==> src/rtl/tlb_refill_walker.sv <==
// ============================================================================
// Module   : tlb_refill_walker
// Brief    : Two-level page-table walker that refills a TLB on a miss and
//            raises a one-cycle page fault on an invalid PTE.
// Revision : 1.0  initial release
// ============================================================================
`default_nettype none

module tlb_refill_walker #(
    parameter int OFFSET  = 12,
    parameter int L1_BITS = 10
) (
    input  logic                  clock,
    input  logic                  reset_n,
    input  logic                  tlb_miss_i,
    input  logic [32-OFFSET-1:0]  miss_virtual_page_i,
    input  logic [31:0]           ptbr_i,
    output logic                  mem_req_o,
    output logic [31:0]           mem_addr_o,
    input  logic                  mem_ready_i,
    input  logic [31:0]           mem_data_i,
    output logic [32-OFFSET-1:0]  w_virtual_page_o,
    output logic [32-OFFSET-1:0]  w_phys_page_o,
    output logic                  write_enable_o,
    output logic                  busy_o,
    output logic                  page_fault_o,
    output logic [32-OFFSET-1:0]  fault_virtual_page_o
);

    localparam int PN      = 32 - OFFSET;
    localparam int L2_BITS = PN - L1_BITS;

    typedef enum logic [2:0] {
        ST_IDLE       = 3'd0,
        ST_L1         = 3'd1,
        ST_L2         = 3'd2,
        ST_REFILL     = 3'd3,
        ST_SETTLE     = 3'd4,
        ST_FAULT      = 3'd5,
        ST_FAULT_HOLD = 3'd6
    } state_t;

    state_t          r_state;
    state_t          w_next;
    logic [PN-1:0]   r_vpn;
    logic [PN-1:0]   r_ptbr_pn;
    logic [PN-1:0]   r_l1_ppn;
    logic [PN-1:0]   r_ppn;
    logic [PN-1:0]   r_fault_vpn;
    logic            w_latch_miss;
    logic            w_latch_l1;
    logic            w_latch_l2;
    logic            w_enter_fault;
    logic [31:0]     w_l1_addr;
    logic [31:0]     w_l2_addr;
    logic            w_unused_bits;

    // Only the page-number field of the base and the valid bit of a PTE matter.
    assign w_unused_bits = ^{ptbr_i[OFFSET-1:0], mem_data_i[OFFSET-1:1]};

    always_ff @(posedge clock or negedge reset_n) begin
        if (!reset_n) begin
            r_state <= ST_IDLE;
        end else begin
            r_state <= w_next;
        end
    end

    always_comb begin
        w_next        = r_state;
        w_latch_miss  = 1'b0;
        w_latch_l1    = 1'b0;
        w_latch_l2    = 1'b0;
        w_enter_fault = 1'b0;
        case (r_state)
            ST_IDLE: begin
                if (tlb_miss_i) begin
                    w_latch_miss = 1'b1;
                    w_next       = ST_L1;
                end
            end
            ST_L1: begin
                if (mem_ready_i) begin
                    if (mem_data_i[0]) begin
                        w_latch_l1 = 1'b1;
                        w_next     = ST_L2;
                    end else begin
                        w_enter_fault = 1'b1;
                        w_next        = ST_FAULT;
                    end
                end
            end
            ST_L2: begin
                if (mem_ready_i) begin
                    if (mem_data_i[0]) begin
                        w_latch_l2 = 1'b1;
                        w_next     = ST_REFILL;
                    end else begin
                        w_enter_fault = 1'b1;
                        w_next        = ST_FAULT;
                    end
                end
            end
            ST_REFILL:     w_next = ST_SETTLE;
            ST_SETTLE:     w_next = ST_IDLE;
            ST_FAULT:      w_next = ST_FAULT_HOLD;
            ST_FAULT_HOLD: if (!tlb_miss_i) w_next = ST_IDLE;
            default:       w_next = ST_IDLE;
        endcase
    end

    // Walk context is captured once so input changes mid-walk cannot disturb it.
    always_ff @(posedge clock or negedge reset_n) begin
        if (!reset_n) begin
            r_vpn       <= '0;
            r_ptbr_pn   <= '0;
            r_l1_ppn    <= '0;
            r_ppn       <= '0;
            r_fault_vpn <= '0;
        end else begin
            if (w_latch_miss) begin
                r_vpn     <= miss_virtual_page_i;
                r_ptbr_pn <= ptbr_i[31:OFFSET];
            end
            if (w_latch_l1) begin
                r_l1_ppn <= mem_data_i[31:OFFSET];
            end
            if (w_latch_l2) begin
                r_ppn <= mem_data_i[31:OFFSET];
            end
            if (w_enter_fault) begin
                r_fault_vpn <= r_vpn;
            end
        end
    end

    // 32-bit sums; any carry out of bit 31 is dropped.
    assign w_l1_addr = {r_ptbr_pn, {OFFSET{1'b0}}} + (32'(r_vpn[PN-1:L2_BITS]) << 2);
    assign w_l2_addr = {r_l1_ppn,  {OFFSET{1'b0}}} + (32'(r_vpn[L2_BITS-1:0]) << 2);

    always_comb begin
        mem_req_o  = 1'b0;
        mem_addr_o = '0;
        case (r_state)
            ST_L1: begin
                mem_req_o  = 1'b1;
                mem_addr_o = w_l1_addr;
            end
            ST_L2: begin
                mem_req_o  = 1'b1;
                mem_addr_o = w_l2_addr;
            end
            default: begin
                mem_req_o  = 1'b0;
                mem_addr_o = '0;
            end
        endcase
    end

    assign write_enable_o       = (r_state == ST_REFILL);
    assign w_virtual_page_o     = write_enable_o ? r_vpn : '0;
    assign w_phys_page_o        = write_enable_o ? r_ppn : '0;
    assign busy_o               = (r_state != ST_IDLE);
    assign page_fault_o         = (r_state == ST_FAULT);
    assign fault_virtual_page_o = r_fault_vpn;

endmodule

`default_nettype wire
==> config.mk <==
export PLATFORM = asap7
export DESIGN_NAME = tlb_refill_walker
export DESIGN_NICKNAME = d
export VERILOG_FILES = /design/src/rtl/tlb_refill_walker.sv
export SDC_FILE = /design/constraint.sdc
export NUM_CORES = 1
export LEC_CHECK = 0
export BUFFER_PORTS_ARGS = -buffer_cell BUFx2_ASAP7_75t_R
export CORE_MARGIN = 1.5
export CORE_UTILIZATION = 53
export CORNER = TC
export CTS_CLUSTER_SIZE = 16
export DETAILED_ROUTE_END_ITERATION = 7
export MAX_ROUTING_LAYER = M5
export PLACE_DENSITY = 0.87
export SETUP_SLACK_MARGIN = 50.0
export SLEW_MARGIN = 10
export SYNTH_ARGS = -nofsm -noshare
export SYNTH_HDL_FRONTEND = slang
export SYNTH_SLANG_ARGS = --single-unit
==> constraint.sdc <==
# times in ps, capacitances in fF
create_clock -name clock -period 230 [get_ports clock]
set_input_delay 23 -clock clock [delete_from_list [all_inputs] [get_ports clock]]
set_output_delay 23 -clock clock [all_outputs]
set_load 3 [all_outputs]
==> results of run 1 <==
-- cell usage after synthesis (all sizes together), types with 3 or more instances --
master | count | area [µm²]
AO21 | 64 | 6.23
DFFASRHQN | 103 | 39.0
OR4 | 22 | 2.25
OA21 | 21 | 2.14
OR3 | 3 | 0.277
NAND2 | 3 | 0.262
AND5 | 40 | 4.67
OAI22 | 30 | 4.37
AND3 | 3 | 0.262
NOR2 | 82 | 7.17
INV | 68 | 2.97
AOI21 | 20 | 2.33
BUF | 57 | 6.17
-- sequential cells by signal, indices dropped and copies added (netlist names) --
name / count
fault_virtual_page_o: 20
r_l1_ppn: 20
r_ptbr_pn: 20
r_ppn: 20
r_vpn: 20
r_state: 3
-- logic make-up (layout without fill, tap and decap cells) --
| family | Yosys count | in the layout | share of synthesized area |
|---|---|---|---|
| AOI/OAI and AO/OA | 138 | 138 | 0.197 |
| xor gates and xnor gates | 2 | 5 | 0.00440 |
| buffers and inverters | 125 | 478 | 0.115 |
| DFF | 103 | 103 | 0.491 |
| other | 2 | 105 | 0.00110 |
| and+or+nand+nor | 157 | 157 | 0.192 |
-- power by group through the flow --
stage	sequential, mW	clock [mW]	combinational (mW)
after global placement	1.26	0	1.61
after global routing	1.27	0.279	2.56
after floorplan	1.22	0	1.38
final	1.27	0.267	2.51
after detailed placement	1.27	0	1.64
after CTS	1.24	0.256	2.20
-- worst min-delay path, delay by kind of cell --
family,cells,cell delay [ps]
compound gates,1,23
buf+inv,3,49
-- metal layers --
metal	share of wire	global-route usage	wire [µm]
M2	0.27	0.288	866
M3	0.52	0.307	1660
M4	0.15	0.0368	466
M5	0.059	0.0494	187
M6	0	-	0
M7	0	-	0
-- repair_timing --
item | 4_1_cts | 5_1_grt
setup buffers | 37 | 20
resized for setup | 212 | 60
setup endpoints to repair | 197 | 197
pin swaps | 10 | 37
hold buffers | 102 | 4
gates cloned | 21 | 7
endpoints found under the hold margin | 90 | 6
-- cell type report --
type | count | share of cell area
clock buffers | 14 | 0.00969
clock inverters | 1 | 0.000551
inverters | 68 | 0.0235
multi-input cells | 300 | 0.303
flip-flops and latches | 103 | 0.295
well taps | 88 | 0.0194
tie cells | 105 | 0.0347
repair buffers | 395 | 0.314
-- metrics by stage --
stage / total power [mW] / util
floorplan: 2.60 / -
global placement: 2.87 / 0.707
detailed placement: 2.91 / 0.707
CTS: 3.69 / 0.869
global route: 4.11 / 0.913
finish: 4.04 / 0.913
-- final timing paths --
check                                                            end  cells past startpoint                                start
worst min-delay path                        r_ptbr_pn[2]$_DFFE_PN0P_                      4                           ptbr_i[14]
min in group asynchronous       fault_virtual_page_o[14]$_DFFE_PN0P_                      5                              reset_n
max in group asynchronous                      r_vpn[12]$_DFFE_PN0P_                      5                              reset_n
worst max-delay path                                   mem_addr_o[3]                      5               r_state[0]$_DFFE_PN0P_
worst max register to register   fault_virtual_page_o[1]$_DFFE_PN0P_                      8               r_state[1]$_DFFE_PN0P_
worst min register to register   fault_virtual_page_o[3]$_DFFE_PN0P_                      2  fault_virtual_page_o[3]$_DFFE_PN0P_
==> flow_summary.ini, run 1 <==
[floorplan]
coreArea_um2 = 145
die_w_um = 15.3
top_level_ports = 184
rows = 44
start_util = 0.549
die_area_um2 = 233
die_y_um = 15.3

[worst_setup_path]
crit_required_ps = 207
cp_slowest_cell = DFFASRHQNx1
slowest_delay_ps = 72
worstPathCellList = BUFx6f, OR3x2, BUFx6f, OAI22x1, BUFx3
cp.arrival_ps = 301
crit_type = flop to output port
cp_max_fo = 6
worstSetupStartpointType = flop
r2r_setup_slack_ps = -79
cpMostUsedCell = BUFx6f
cp-end-kind = output port
cp.buffers_inverters = 3
critPathTopFamily = buffers and inverters

[cells_and_area]
nNetsFinal = 1070
drive_above_1_share = 0.596
layout_commonest_cell = BUFx2
mostFrequentLayoutCells = BUFx2, BUFx3, DFFASRHQNx1, TIEHIx1, NOR2x2
seqCellArea_um2 = 39.0
multiInputGateArea_um2 = 40.1
antenna_cells = 0
layoutNonFillerInstCount = 1074
fillers = 381
stdcell_area_um2 = 132
syn2layout_area_growth_pct = 66.4

[power]
p_per_area_mw_per_mm2 = 30600
ir_worst_vdd_uv = 8850
internal_power_mw = 2.33
switching_power_mw = 1.72
sw_frac_of_total = 0.424
combPwrFrac = 0.620
p_leak_nw = 120
p_clk_frac = 0.066
p_seq_frac = 0.313

[sta]
worst_slew_pin_slew_ps = 141
min_period_ps = 324
clock-skew-final_ps = 5.23
grt_setup_unrepaired = yes
layout_setup_ws_ps = -94.2
relSlewSlack = 0.558
tns_ps = -11818
setup_viol = 177
fin_hold_ws_ps = 6.22
final-max-slew-violation-count = 0
hold_violations = 0
max_freq_ghz = 3.08
fin_crit_sh = 1.41

[clocking]
htree_levels = 3
clk_path_buf_depth = 2
cts_tree = built
cts-root-buf = BUFx4
clock_latency_ps = 68
cts_num_sinks = 103
clk_pin_slew_ps = 32
cts_made_buffers = 9

[routing]
wl_per_cell_um = 2.96
vias = 8089
via_per_inst = 7.53
drt-pass1-iter-count = 4
antenna_left = 0
drt-total-wl_um = 3180
drc = 0
drt_iter0_drc = 275

[worst_hold_path]
min-delay-path-class = primary input to flop

[place]
place_area_um2 = 103
post-place-cells = 868
io_buffers = 158
dp_hpwl_um = 1520
detailedPlace.worstSlack_ps = -19.6
place.gp.congestion = 0.624

[flow_run]
drv_cap = 0

[yosys]
yosysSeqAreaShare = 0.491
synthCells = 527
yosys_warnings = 1
synth_seq_cells = 103
ys.flop_type = DFFASRHQNx1
async_flop_share = 1.00
avgSynthCellArea_um2 = 0.151
ys_types = 28
syn_area_um2 = 79.5

[grt]
grtUsageTotal = 0.183
grt_pass1_vias = 7269
grt-ovfl-total = 0
grt_max_degree = 46
grt_pass1_wl_um = 4040

[status]
violations = negative setup slack
status = finished, violations left
No activity file was read; power rests on OpenSTA's default activity.
==> run 2, diff against run 1 <==
--- a/config.mk
+++ b/config.mk
@@ -6,11 +6,14 @@
 export NUM_CORES = 1
 export LEC_CHECK = 0
 export BUFFER_PORTS_ARGS = -buffer_cell BUFx2_ASAP7_75t_R
+export CELL_PAD_IN_SITES_DETAIL_PLACEMENT = 0
+export CELL_PAD_IN_SITES_GLOBAL_PLACEMENT = 1
 export CORE_MARGIN = 1.5
-export CORE_UTILIZATION = 53
+export CORE_UTILIZATION = 42
 export CORNER = TC
 export CTS_CLUSTER_SIZE = 16
 export DETAILED_ROUTE_END_ITERATION = 7
+export GPL_TIMING_DRIVEN = 0
 export MAX_ROUTING_LAYER = M5
 export PLACE_DENSITY = 0.87
 export SETUP_SLACK_MARGIN = 50.0
==> run 2 against run 1 <==
Compared with the run above:
- the run still ends with negative setup slack unresolved
- utilization fell by 22 points
- clock skew fell by 0.47 ps
- die area rose by 21%
- routed wire length fell by 27%
- first-iteration DRC count fell by 49%
- via count fell by 13%
==> flow_summary.ini, run 2 (same netlist as run 1, synthesis figures left out) <==
[worst_setup_path]
crit_required_ps = 207
worstSetupStartpointType = flop
reg2regPathDepth = 12
startpoint = r_state[0]$_DFFE_PN0P_
rr_startpoint = r_state[0]$_DFFE_PN0P_
cp.arrival_ps = 305
cp_max_fo = 7
crit_type = flop to output port
r2r_setup_slack_ps = -88
cp-end-kind = output port
r2r_end = r_l1_ppn[16]$_DFFE_PN0P_

[sta]
worst_slew_pin_slew_ps = 109
relSlewSlack = 0.660
final-max-slew-violation-count = 0
fin_crit_sh = 1.43
grt_setup_unrepaired = yes
hold_violations = 0
min_period_ps = 328
clock-skew-final_ps = 4.77
setup_viol = 177
layout_setup_ws_ps = -98.4
max_freq_ghz = 3.04

[cells_and_area]
fillers = 878
syn2layout_area_growth_pct = 61.8
mostFrequentLayoutCells = BUFx2, DFFASRHQNx1, TIEHIx1
layout_commonest_cell = BUFx2
stdcell_area_um2 = 129
drive_above_1_share = 0.573
antenna_cells = 0
nNetsFinal = 1057

[clocking]
clk_pin_slew_ps = 31
cts_made_buffers = 9
htree_levels = 3
clock_latency_ps = 67
clk_path_buf_depth = 2
cts-root-buf = BUFx4
cts_tree = built
cts_num_sinks = 103

[routing]
wl_per_cell_um = 2.17
vias = 7049
drt-pass1-iter-count = 4
via_per_inst = 6.56
antenna_left = 0
drc = 0
drt-total-wl_um = 2330
drt_iter0_drc = 141

[worst_hold_path]
min-delay-path-class = primary input to flop
worstHoldPathCells = 4
hold_end = r_ptbr_pn[7]$_DFFE_PN0P_
worstHoldStart = ptbr_i[19]

[power]
p_per_area_mw_per_mm2 = 29700
fin_total_pwr_mw = 3.82
p_leak_nw = 120
ir_worst_vdd_uv = 8600

[floorplan]
top_level_ports = 184
rows = 50
start_util = 0.430
die_area_um2 = 281
coreArea_um2 = 185
die_w_um = 16.8
die_y_um = 16.8

[place]
place_area_um2 = 106
dp_hpwl_um = 1640
place.gp.congestion = 0.605
io_buffers = 157

[status]
violations = negative setup slack
status = finished, violations left

[grt]
grt_max_degree = 43
grt-ovfl-total = 0
grt_pass1_vias = 6783
grt_pass1_wl_um = 3510
grtUsageTotal = 0.126

[flow_run]
drv_cap = 0
-- run 2: cell count changes in the layout (fill, tap and decap cells not counted), sizes merged --
cell,before,now
BUF,409,397
XOR2,4,1
INV,69,72
-- run 2: per-stage QoR --
stage,hold WS (ps),TNS (ps),instances,setup slack (ps),utilization
after floorplan,1.84,0,630,9.01,-
after global routing,2.91,-13433,1074,-109,0.695
after detailed placement,36.3,-1045,889,-29.7,0.570
after CTS,5.40,-11236,1042,-101,0.664
final,7.96,-12113,1074,-98.4,0.695
after global placement,50.8,-926,887,-28.2,0.566
-- run 2: what timing repair did --
item,in CTS,in global routing
endpoints found under the setup margin,197,197
pin swaps,24,14
hold buffers,106,0
setup buffers,18,28
gates resized for setup,155,73
cloned,13,4
hold endpoints to repair,87,0
-- run 2: worst max-delay path by stage --
stage,end,slack (ps),cells after the start
2_1_floorplan,mem_addr_o[22],9,5
3_3_place_gp,mem_addr_o[3],-28,7
3_5_place_dp,mem_addr_o[3],-30,7
4_1_cts,mem_addr_o[3],-101,6
5_1_grt,w_phys_page_o[4],-109,7
6_report,mem_addr_o[3],-98,6
-- run 2: worst max-delay path, cell delays in order (launching register included) --
cell         delay [ps]
DFFASRHQNx1          64
BUFx6f               25
BUFx12f              17
OR3x2                53
BUFx6f               31
OAI22x1              18
BUFx3                27
-- run 2: layer usage --
metal | routed length, µm | vias up | GRT usage
M1 | - | 2580 | -
M3 | 1180 | 528 | 0.204
M4 | 223 | 135 | 0.0265
M5 | 144 | 0 | 0.0401
M6 | 0 | 0 | -
M7 | 0 | - | -
M2 | 780 | 3806 | 0.203
-- run 2: area by class of cell --
type                            instances  area [µm²]  area share
Clock inverter                          4       0.321     0.00249
Inverter                               68        3.12      0.0242
Multi-Input combinational cell        297        36.2       0.281
Clock buffer                           12        1.40      0.0109
Tap cell                              100        2.92      0.0227
Tie cell                              105        4.59      0.0357
Timing Repair Buffer                  328        32.5       0.252
Sequential cell                       103        39.0       0.303
Buffer                                 57        8.70      0.0676
-- run 2: report_power, final --
group	leakage, nW	switching [mW]	internal, mW	total [mW]
Combinational	99.2	1.04	1.25	2.29
Sequential	18.2	0.330	0.906	1.24
Clock	2.11	0.177	0.119	0.296
Total	120	1.55	2.27	3.82
==> run 3, diff against run 2 <==
==> constraint.sdc (replaced) <==
# times in ps, capacitances in fF
create_clock -name clock -period 230 [get_ports clock]
set_input_delay 23 -clock clock [delete_from_list [all_inputs] [get_ports clock]]
set_output_delay 23 -clock clock [all_outputs]
set_load 0.5 [all_outputs]
==> run 3 against run 2 <==
Compared with the run above:
- the run still ends with negative setup slack unresolved
- register-to-register slack improved by 47 ps
- setup slack gained 3.2 ps
- clock power rose by 8.4%
- non-clock buffer count down 9
- fmax rose by 0.98%
- utilization fell by 3.7 points
- sequential share of layout area up 1.7 points
- sequential power is 4% lower
- global-route usage fell by 0.074 points
- critical path type unchanged
- critical endpoint unchanged
- largest cell class is now registers
- largest power group unchanged
- highest routed layer unchanged
==> flow_summary.ini, run 3 (same netlist as run 1, synthesis figures left out) <==
[sta]
tns_ps = -9529
worst_slew_pin_slew_ps = 96.2
final-max-slew-violation-count = 0
fin_hold_ws_ps = 5.73
hold_violations = 0
min_period_ps = 325
setup_viol = 174
clock-skew-final_ps = 4.49
grt_setup_unrepaired = yes
max_freq_ghz = 3.07
fin_crit_sh = 1.41
relSlewSlack = 0.699
layout_setup_ws_ps = -95.3

[floorplan]
rows = 50
start_util = 0.430
die_w_um = 16.8
die_y_um = 16.8
top_level_ports = 184
coreArea_um2 = 185
die_area_um2 = 281

[cells_and_area]
fillers = 919
drive_above_1_share = 0.517
stdcell_area_um2 = 122
fin_util = 0.658
mostFrequentLayoutCells = BUFx2, BUFx3, DFFASRHQNx1, TIEHIx1, INVx1
syn2layout_area_growth_pct = 53.1
layoutNonFillerInstCount = 1065
nNetsFinal = 1048
antenna_cells = 0
layout_commonest_cell = BUFx2

[status]
violations = negative setup slack
status = finished, violations left

[clocking]
cts_made_buffers = 9
clk_path_buf_depth = 2
cts-root-buf = BUFx4
cts_tree = built
clock_latency_ps = 66
cts_num_sinks = 103
clk_pin_slew_ps = 29
htree_levels = 3

[grt]
grt_max_degree = 42
grtUsageTotal = 0.126
grt_pass1_vias = 6578
grt_pass1_wl_um = 3490
grt-ovfl-total = 0

[place]
dp_hpwl_um = 1610
place_area_um2 = 101
io_buffers = 157
post-place-cells = 889
place.gp.congestion = 0.598
detailedPlace.worstSlack_ps = -19.9

[worst_setup_path]
slowest_delay_ps = 64
crit_required_ps = 207
cpMostUsedCell = BUFx6f
worstSetupStartpointType = flop
cp-end-kind = output port
reg2regPathDepth = 8
cp_slowest_cell = DFFASRHQNx1
critPathTopFamily = buffers and inverters
r2r_end = r_vpn[13]$_DFFE_PN0P_
cp_max_fo = 7
crit_type = flop to output port
rr_startpoint = r_state[2]$_DFFE_PN0P_
worstPathCellList = BUFx6f, BUFx12f, OR3x2, BUFx6f, OAI22x1, BUFx3
r2r_setup_slack_ps = -41
cp.arrival_ps = 302
cp.buffers_inverters = 4

[routing]
drt-pass1-iter-count = 4
drt-total-wl_um = 2320
drc = 0
vias = 6966
via_per_inst = 6.54
antenna_left = 0
drt_iter0_drc = 115
wl_per_cell_um = 2.17

[power]
fin_total_pwr_mw = 3.42
p_leak_nw = 105
p_per_area_mw_per_mm2 = 28100
ir_worst_vdd_uv = 7600

[flow_run]
drv_cap = 0

[worst_hold_path]
min-delay-path-class = primary input to asynchronous set/reset pin
run 3: cell count changes in the layout (fill, tap and decap cells not counted), sizes merged:
| cell | delta |
|---|---|
| INV | -3 |
| BUF | -6 |
run 3: worst max-delay path by stage:
stage	from	to	slack [ps]	cells after the start
after floorplan	r_state[0]$_DFFE_PN0P_	mem_addr_o[10]	20	5
after global placement	r_state[2]$_DFFE_PN0P_	w_phys_page_o[14]	-17	6
after detailed placement	r_state[2]$_DFFE_PN0P_	w_phys_page_o[5]	-20	6
after CTS	r_state[0]$_DFFE_PN0P_	mem_addr_o[3]	-95	6
after global routing	r_state[0]$_DFFE_PN0P_	mem_addr_o[3]	-106	6
final	r_state[0]$_DFFE_PN0P_	mem_addr_o[3]	-95	6
run 3: per-layer routing:
layer,global-route usage,wire (µm),vias to the layer above
M7,-,0,-
M1,-,-,2561
M4,0.0237,212,115
M6,-,0,0
M2,0.216,844,3766
M5,0.0311,103,0
M3,0.200,1160,524
run 3: tightest hold or removal path, cell delays in order:
cell and delay [ps]:
BUFx2 13, BUFx2 16, BUFx3 21, BUFx24 28
run 3: what timing repair did:
| action | 4_1_cts | 5_1_grt |
|---|---|---|
| endpoints found under the setup margin | 197 | 197 |
| pin swaps | 18 | 15 |
| endpoints found under the hold margin | 85 | 0 |
| setup buffers | 30 | 12 |
| hold buffers | 104 | 0 |
| gates cloned | 12 | 2 |
| gates resized for setup | 165 | 28 |
run 3: layout make-up:
class,count,area (µm²),area share
plain buffers,57,8.40,0.0689
clock buffers,15,1.85,0.0152
clock inverters,1,0.0729,0.000598
inverters,68,3.05,0.0250
multi-input cells,297,33.8,0.278
flip-flops and latches,103,39.0,0.321
well taps,100,2.92,0.0239
tie cells,105,4.59,0.0377
repair buffers,319,28.1,0.231
run 3: power breakdown:
group	leakage [nW]	switching (mW)	internal, mW
registers	18.2	0.284	0.906
logic	83.8	0.817	1.09
clock network	2.45	0.171	0.150
total	105	1.27	2.15
